$ cat config.mk
export PLATFORM = ihp-sg13g2
export DESIGN_NAME = prism_sp_tx_queue_arbiter_flat
export DESIGN_NICKNAME = d
export VERILOG_FILES = /design/src/rtl/prism_sp_tx_queue_arbiter_pkg.sv /design/src/rtl/prism_sp_tx_queue_arbiter_if.sv /design/src/rtl/prism_sp_tx_queue_arbiter_rr_pick.sv /design/src/rtl/prism_sp_tx_queue_arbiter.sv /design/src/flat_wrapper.sv
export SDC_FILE = /design/constraint.sdc
export NUM_CORES = 1
export LEC_CHECK = 0
export BUFFER_PORTS_ARGS = -buffer_cell sg13g2_buf_2
export CORE_AREA = 18 18 81 84
export CTS_CLUSTER_DIAMETER = 80
export CTS_CLUSTER_SIZE = 6
export DETAILED_ROUTE_END_ITERATION = 10
export DIE_AREA = 0 0 99 102
export GPL_TIMING_DRIVEN = 0
export PLACE_DENSITY = 0.63
export SLEW_MARGIN = 30
export SYNTH_ARGS = -nofsm -noshare
export SYNTH_HDL_FRONTEND = slang
export SYNTH_SLANG_ARGS = --single-unit
$ cat constraint.sdc
create_clock -name clk -period 0.9 [get_ports clk]
set_input_delay 0.045 -clock clk [delete_from_list [all_inputs] [get_ports clk]]
set_output_delay 0.045 -clock clk [all_outputs]
set_load 0.01 [all_outputs]
$ cat src/rtl/prism_sp_tx_queue_arbiter_pkg.sv
// Shared configuration for the PRISM SP queue arbiters: FSM state encoding
// and the weight helper that turns a zero weight into one frame per turn.
package sp_unit_config;

   typedef enum logic {
      ST_IDLE = 1'b0,
      ST_BUSY = 1'b1
   } arb_state_e;

   // Widest per-queue weight the helper accepts; callers cast down to their width.
   localparam int MAX_WEIGHT_WIDTH = 16;

   function automatic logic [MAX_WEIGHT_WIDTH-1:0] weight_or_one(
      input logic [MAX_WEIGHT_WIDTH-1:0] w
   );
      return (w == '0) ? MAX_WEIGHT_WIDTH'(1) : w;
   endfunction

endpackage

$ cat src/rtl/prism_sp_tx_queue_arbiter_if.sv
// Queue-side bundle between the per-queue TX units (master) and the arbiter (slave).
//
// Handshake: req[i] is a level held while queue i has a complete frame ready.
// grant is one-hot (or zero) and, once asserted, is held unchanged until a
// single-cycle frame_last pulse marks the granted frame's last accepted beat;
// txdone[i] then pulses for one cycle together with grant returning to zero.
interface prism_sp_tx_queue_arbiter_if #(
   parameter int NUM_QUEUES = 2,
   parameter int IDW        = (NUM_QUEUES > 1) ? $clog2(NUM_QUEUES) : 1
);

   logic [NUM_QUEUES-1:0] req;
   logic                  frame_last;
   logic [NUM_QUEUES-1:0] grant;
   logic [IDW-1:0]        grant_id;
   logic [NUM_QUEUES-1:0] txdone;

   modport master (
      output req, frame_last,
      input  grant, grant_id, txdone
   );

   modport slave (
      input  req, frame_last,
      output grant, grant_id, txdone
   );

endinterface

$ cat src/rtl/prism_sp_tx_queue_arbiter_rr_pick.sv
// Combinational round-robin search: first eligible queue at or after ptr_i,
// wrapping around; shared by the TX and RX queue arbiters.
module prism_sp_rr_pick #(
   parameter int N   = 2,
   parameter int IDW = (N > 1) ? $clog2(N) : 1
) (
   input  logic [N-1:0]   eligible_i,
   input  logic [IDW-1:0] ptr_i,
   output logic           valid_o,
   output logic [IDW-1:0] idx_o
);

   // Scan offsets from the far end down so the smallest offset is the last write.
   always_comb begin
      valid_o = 1'b0;
      idx_o   = '0;
      for (int k = N - 1; k >= 0; k--) begin
         if (eligible_i[(int'(ptr_i) + k) % N]) begin
            valid_o = 1'b1;
            idx_o   = IDW'((int'(ptr_i) + k) % N);
         end
      end
   end

endmodule

$ cat src/rtl/prism_sp_tx_queue_arbiter.sv
// Weighted round-robin owner of the GEM TX datapath: grants one queue per
// frame, lets the owner keep its turn for `weight` frames, then moves on.
module prism_sp_tx_queue_arbiter
   import sp_unit_config::*;
#(
   parameter int NUM_QUEUES   = 2,
   parameter int WEIGHT_WIDTH = 4
) (
   input  logic                               clk,
   input  logic                               resetn,
   input  logic [NUM_QUEUES-1:0]              queue_enable,
   input  logic [NUM_QUEUES*WEIGHT_WIDTH-1:0] queue_weight,
   prism_sp_tx_queue_arbiter_if.slave         tx_if,
   output logic                               protocol_error,
   output arb_state_e                         dbg_state
);

   localparam int IDW = (NUM_QUEUES > 1) ? $clog2(NUM_QUEUES) : 1;

   arb_state_e              state_q, state_d;
   logic [NUM_QUEUES-1:0]   grant_q, grant_d;
   logic [IDW-1:0]          grant_id_q, grant_id_d;
   logic [NUM_QUEUES-1:0]   txdone_q, txdone_d;
   logic                    perr_q, perr_d;
   logic [IDW-1:0]          rr_ptr_q, rr_ptr_d;
   logic [WEIGHT_WIDTH-1:0] credit_q, credit_d;

   logic                    pick_valid;
   logic [IDW-1:0]          pick_idx;
   logic [WEIGHT_WIDTH-1:0] win_weight;
   logic [WEIGHT_WIDTH-1:0] credit_dec;
   logic [IDW-1:0]          next_ptr;

   prism_sp_rr_pick #(
      .N   (NUM_QUEUES),
      .IDW (IDW)
   ) u_rr_pick (
      .eligible_i (tx_if.req & queue_enable),
      .ptr_i      (rr_ptr_q),
      .valid_o    (pick_valid),
      .idx_o      (pick_idx)
   );

   assign win_weight = queue_weight[int'(pick_idx)*WEIGHT_WIDTH +: WEIGHT_WIDTH];
   assign credit_dec = credit_q - WEIGHT_WIDTH'(1);
   assign next_ptr   = (grant_id_q == IDW'(NUM_QUEUES - 1)) ? '0 : grant_id_q + IDW'(1);

   // grant_id_q keeps naming the last owner while idle, so the credit check
   // below can tell whether the owner is continuing its turn.
   always_comb begin
      state_d    = state_q;
      grant_d    = grant_q;
      grant_id_d = grant_id_q;
      txdone_d   = '0;
      perr_d     = perr_q;
      rr_ptr_d   = rr_ptr_q;
      credit_d   = credit_q;
      case (state_q)
         ST_IDLE: begin
            if (tx_if.frame_last) perr_d = 1'b1;
            if (pick_valid) begin
               state_d           = ST_BUSY;
               grant_d           = '0;
               grant_d[pick_idx] = 1'b1;
               grant_id_d        = pick_idx;
               rr_ptr_d          = pick_idx;
               if (pick_idx != grant_id_q || credit_q == '0)
                  credit_d = WEIGHT_WIDTH'(weight_or_one(MAX_WEIGHT_WIDTH'(win_weight)));
            end
         end
         ST_BUSY: begin
            if (tx_if.frame_last) begin
               state_d  = ST_IDLE;
               grant_d  = '0;
               txdone_d = grant_q;
               credit_d = credit_dec;
               rr_ptr_d = (credit_dec == '0) ? next_ptr : grant_id_q;
            end
         end
         default: state_d = ST_IDLE;
      endcase
   end

   always_ff @(posedge clk or negedge resetn) begin
      if (!resetn) begin
         state_q    <= ST_IDLE;
         grant_q    <= '0;
         grant_id_q <= '0;
         txdone_q   <= '0;
         perr_q     <= 1'b0;
         rr_ptr_q   <= '0;
         credit_q   <= '0;
      end else begin
         state_q    <= state_d;
         grant_q    <= grant_d;
         grant_id_q <= grant_id_d;
         txdone_q   <= txdone_d;
         perr_q     <= perr_d;
         rr_ptr_q   <= rr_ptr_d;
         credit_q   <= credit_d;
      end
   end

   assign tx_if.grant    = grant_q;
   assign tx_if.grant_id = grant_id_q;
   assign tx_if.txdone   = txdone_q;
   assign protocol_error = perr_q;
   assign dbg_state      = state_q;

endmodule

$ cat src/flat_wrapper.sv
// flat-port wrapper written by rule: the top's interface ports become plain ports
module prism_sp_tx_queue_arbiter_flat import sp_unit_config::*;
#(
   parameter int NUM_QUEUES   = 2,
   parameter int WEIGHT_WIDTH = 4
)
  (clk, resetn, queue_enable, queue_weight, protocol_error, dbg_state, tx_if_req, tx_if_frame_last, tx_if_grant, tx_if_grant_id, tx_if_txdone);
  prism_sp_tx_queue_arbiter_if #(.NUM_QUEUES(NUM_QUEUES)) tx_if_i ();
  input  logic clk;
  input  logic resetn;
  input  logic [NUM_QUEUES-1:0] queue_enable;
  input  logic [NUM_QUEUES*WEIGHT_WIDTH-1:0] queue_weight;
  output logic protocol_error;
  output arb_state_e dbg_state;
  input wire logic [$bits(tx_if_i.req)-1:0] tx_if_req;
  input wire logic [$bits(tx_if_i.frame_last)-1:0] tx_if_frame_last;
  output wire logic [$bits(tx_if_i.grant)-1:0] tx_if_grant;
  output wire logic [$bits(tx_if_i.grant_id)-1:0] tx_if_grant_id;
  output wire logic [$bits(tx_if_i.txdone)-1:0] tx_if_txdone;
  assign tx_if_i.req = tx_if_req;
  assign tx_if_i.frame_last = tx_if_frame_last;
  assign tx_if_grant = tx_if_i.grant;
  assign tx_if_grant_id = tx_if_i.grant_id;
  assign tx_if_txdone = tx_if_i.txdone;
  prism_sp_tx_queue_arbiter #(.NUM_QUEUES(NUM_QUEUES), .WEIGHT_WIDTH(WEIGHT_WIDTH)) u_core (.clk(clk), .resetn(resetn), .queue_enable(queue_enable), .queue_weight(queue_weight), .tx_if(tx_if_i), .protocol_error(protocol_error), .dbg_state(dbg_state));
endmodule
==> results.md <==
- Well Taps: 0
- Peak VDD IR: 3.82 mV
- Total CTS buffers: 3
- Final Cycle Share: 106%
- Metal2 wire length: 1260 um
- Leading area contributor after synthesis: dfrbpq_1
- H-tree depth: 1
- Layout Cells excl Fill: 115
- CTS root buffer: buf_2
- Violated checks: negative setup slack
- Fin nets: 132
- Critical path arrival: 1.01 ns
- Fin crit period: 0.958 ns
- HP Class: in2reg
- Pins over their fanout limit: 0
- Leakage: 156 nW
- Worst Tran Pin Value: 0.223 ns
- Die Y-Extent: 102 um
- Startpoint of the worst register-to-register path: u_core.rr_ptr_q
- Routed vias: 671
- Critical path buffer and inverter count: 1
- Post-layout util: 40.8%
- Most common library cells after synthesis: 12 x dfrbpq_1, 7 x nand2_1, 7 x nand3_1, 7 x nor3_1, 6 x inv_1
- Synthesized instance count: 80
- Core box area: 4010 um2
- Reg2reg end: u_core.credit_q[1]
- Worst-Skew Late Latency: 0.17 ns
- Slew Limit Headroom: 91.1%
- Initial detailed-routing violation count: 61
- Pre-CTS setup slack: -0.231 ns
- Syn avg cell area: 15.8 um2
- Worst-path clk slew: 0.06 ns
- Metal4 WL: 26 um
- Sink Count: 12
- Setup violators final: 5
- Power density cells: 1060 nW/um2
- Outcome: complete, but fails checks
- Final Skew: 0.00192 ns
- Vias/cell: 5.83
- CP Launch Type: flip-flop
- Detailed placement HPWL: 2140 um
- Tot GR Track Use: 3.91%
- Post-synthesis sequential area ratio: 46.5%
- Share of cells above drive strength 1: 36.5%
- Vias in the first global route: 724
- Clk buf depth: 2
- Unique masters post-synth: 21
- ANT cells: 0
- Required time of the critical path: 0.96 ns
- Post-Route WL: 2670 um
- Mapped cell area: 1260 um2
- Setup ws final: -0.0583 ns
- GRT Residual Overflow: 0
- Hold Buf Count CTS: 0
- Worst Setup End Kind: flip-flop
- Count leader, synth: dfrbpq_1
- Hold-critical path depth: 2
- Area grow syn2layout: 29.3%
- Crit path max fanout: 5
- Setup TNS: -0.216 ns
- Post-route ant nets: 0
- Horiz. Die Dim: 99 um
- Highest metal used: Metal4
- I/O Buffers: 21
- Internal reg-to-reg setup slack: -0.06 ns
- CP max-delay cell: dfrbpq_2
- Pin count of the biggest net entering global routing: 9
- GP Congestion: 0.566
- Max stage delay on crit path: 0.20 ns
- Initial antenna violation count: 0
- RSZ-0062 raised after global routing: true
- Post-synth top area share: 46.5%
- Max Cap Viol: 0
- Metal3 wire length: 1370 um
- Critical-path cell list: nand3b_1 -> a21o_1 -> nand3_1 -> buf_4 -> nand2_2 -> mux2_1
- CP delay by family, top: simple AND/OR/NAND/NOR gates
- FF-to-FF path depth: 6
- Die ar.: 10100 um2
- Mapped Nets: 95
- YS warnings: 1
- #FFs+latches synth: 12
- Final Hold Viols: 0
- Hold Crit Start: tx_if_frame_last
- Post-route cell area: 1630 um2
- DP Area: 1480 um2
- Starting Density: 31.5%
- Synth Flop Type: dfrbpq_1
- WHS Endpoint: u_core.dbg_state
- Remaining DRCs: 0
- Placed Cells incl. Taps: 105
- Io pins: 22
- Max-slew violations: 0
- Drt pass-1 iters: 4
- CTS tree: done
- First-pass GRT wire length: 4410 um
- Top cells by area, synth: dfrbpq_1 46%, nand3_1 5.0%, nor3_1 5.0%
- Num rows: 17
- WS Path Type: reg2reg
- Post-DR wirelength/cell: 23.2 um
- Fmax: 1040 MHz
==> timing repair <==
action / CTS / global route
endpoints found under the hold margin: 0 / 0
setup endpoints to repair: 10 / 6
pin swaps: 5 / 6
gates resized for setup: 12 / 6
setup buffers: 6 / 2
==> stage by stage <==
stage / hold WS (ns) / power, mW
3_5_place_dp: 0.263 / 1.48
4_1_cts: 0.0904 / 1.70
6_report: 0.0808 / 1.73
5_1_grt: 0.0883 / 1.82
2_1_floorplan: 0.122 / 1.31
3_3_place_gp: 0.266 / 1.46
==> flip-flops by register name, summed over array words and instances (netlist names) <==
name                   flops
u_core.tx_if.txdone        2
u_core.tx_if.grant_id      1
u_core.rr_ptr_q            1
u_core.dbg_state           1
u_core.tx_if.grant         2
u_core.credit_q            4
u_core.protocol_error      1
==> worst register-to-register path: stages, from the launching register on <==
cell	delay (ns)
dfrbpq_2	0.20
nand3b_1	0.15
a21o_1	0.16
nand3_1	0.04
buf_4	0.11
nand2_2	0.05
mux2_1	0.13
==> cells by family (layout without fill, tap and decap cells) <==
kind of cell / Yosys count / after routing / share of synthesized area [%]
multiplexers: 3 / 3 / 4.30
buffers and inverters: 8 / 43 / 4.45
XOR/XNOR: 3 / 3 / 3.44
flip-flops: 12 / 12 / 46.5
AO/OA/AOI/OAI: 17 / 17 / 14.9
AND/OR/NAND/NOR: 37 / 37 / 26.4
==> placed cells by master, fill, tap and decap left out, drive strengths merged, types with 4 or more instances in the layout <==
cell | synthesis | layout
nor3 | 7 | 7
a221oi | 4 | 4
inv | 6 | 6
nand2 | 7 | 7
buf | 2 | 37
o21ai | 5 | 5
nand3 | 7 | 7
nor2 | 5 | 5
a21oi | 4 | 4
dfrbpq | 12 | 12
==> metal layers <==
layer / vias to the layer above / GRT usage, %
Metal3: 7 / 6.84
Metal5: - / 0
Metal4: 0 / 0
Metal2: 294 / 8.98
Metal1: 370 / -
==> report_power, final <==
group	switching [mW]	internal (mW)
clock	0.101	0.0666
sequential	0.103	0.931
combinational	0.248	0.276
==> worst max path at each step <==
| stage | start | end | depth (start not counted) |
|---|---|---|---|
| after detailed placement | u_core.dbg_state | u_core.credit_q[0] | 7 |
| after global placement | u_core.rr_ptr_q | u_core.credit_q[1] | 5 |
| final | u_core.rr_ptr_q | u_core.credit_q[1] | 6 |
| after floorplan | u_core.rr_ptr_q | u_core.credit_q[0] | 5 |
| after CTS | u_core.rr_ptr_q | u_core.credit_q[0] | 6 |
| after global routing | u_core.rr_ptr_q | u_core.credit_q[3] | 6 |
==> cell type report <==
cell class	count	area, um2
Fill cell	265	2380
Multi-Input combinational cell	60	653
Sequential cell	12	593
Timing Repair Buffer	32	303
Inverter	6	34.5
Clock buffer	3	27.2
Buffer	2	23.6
(Power assumes the default switching activity.)
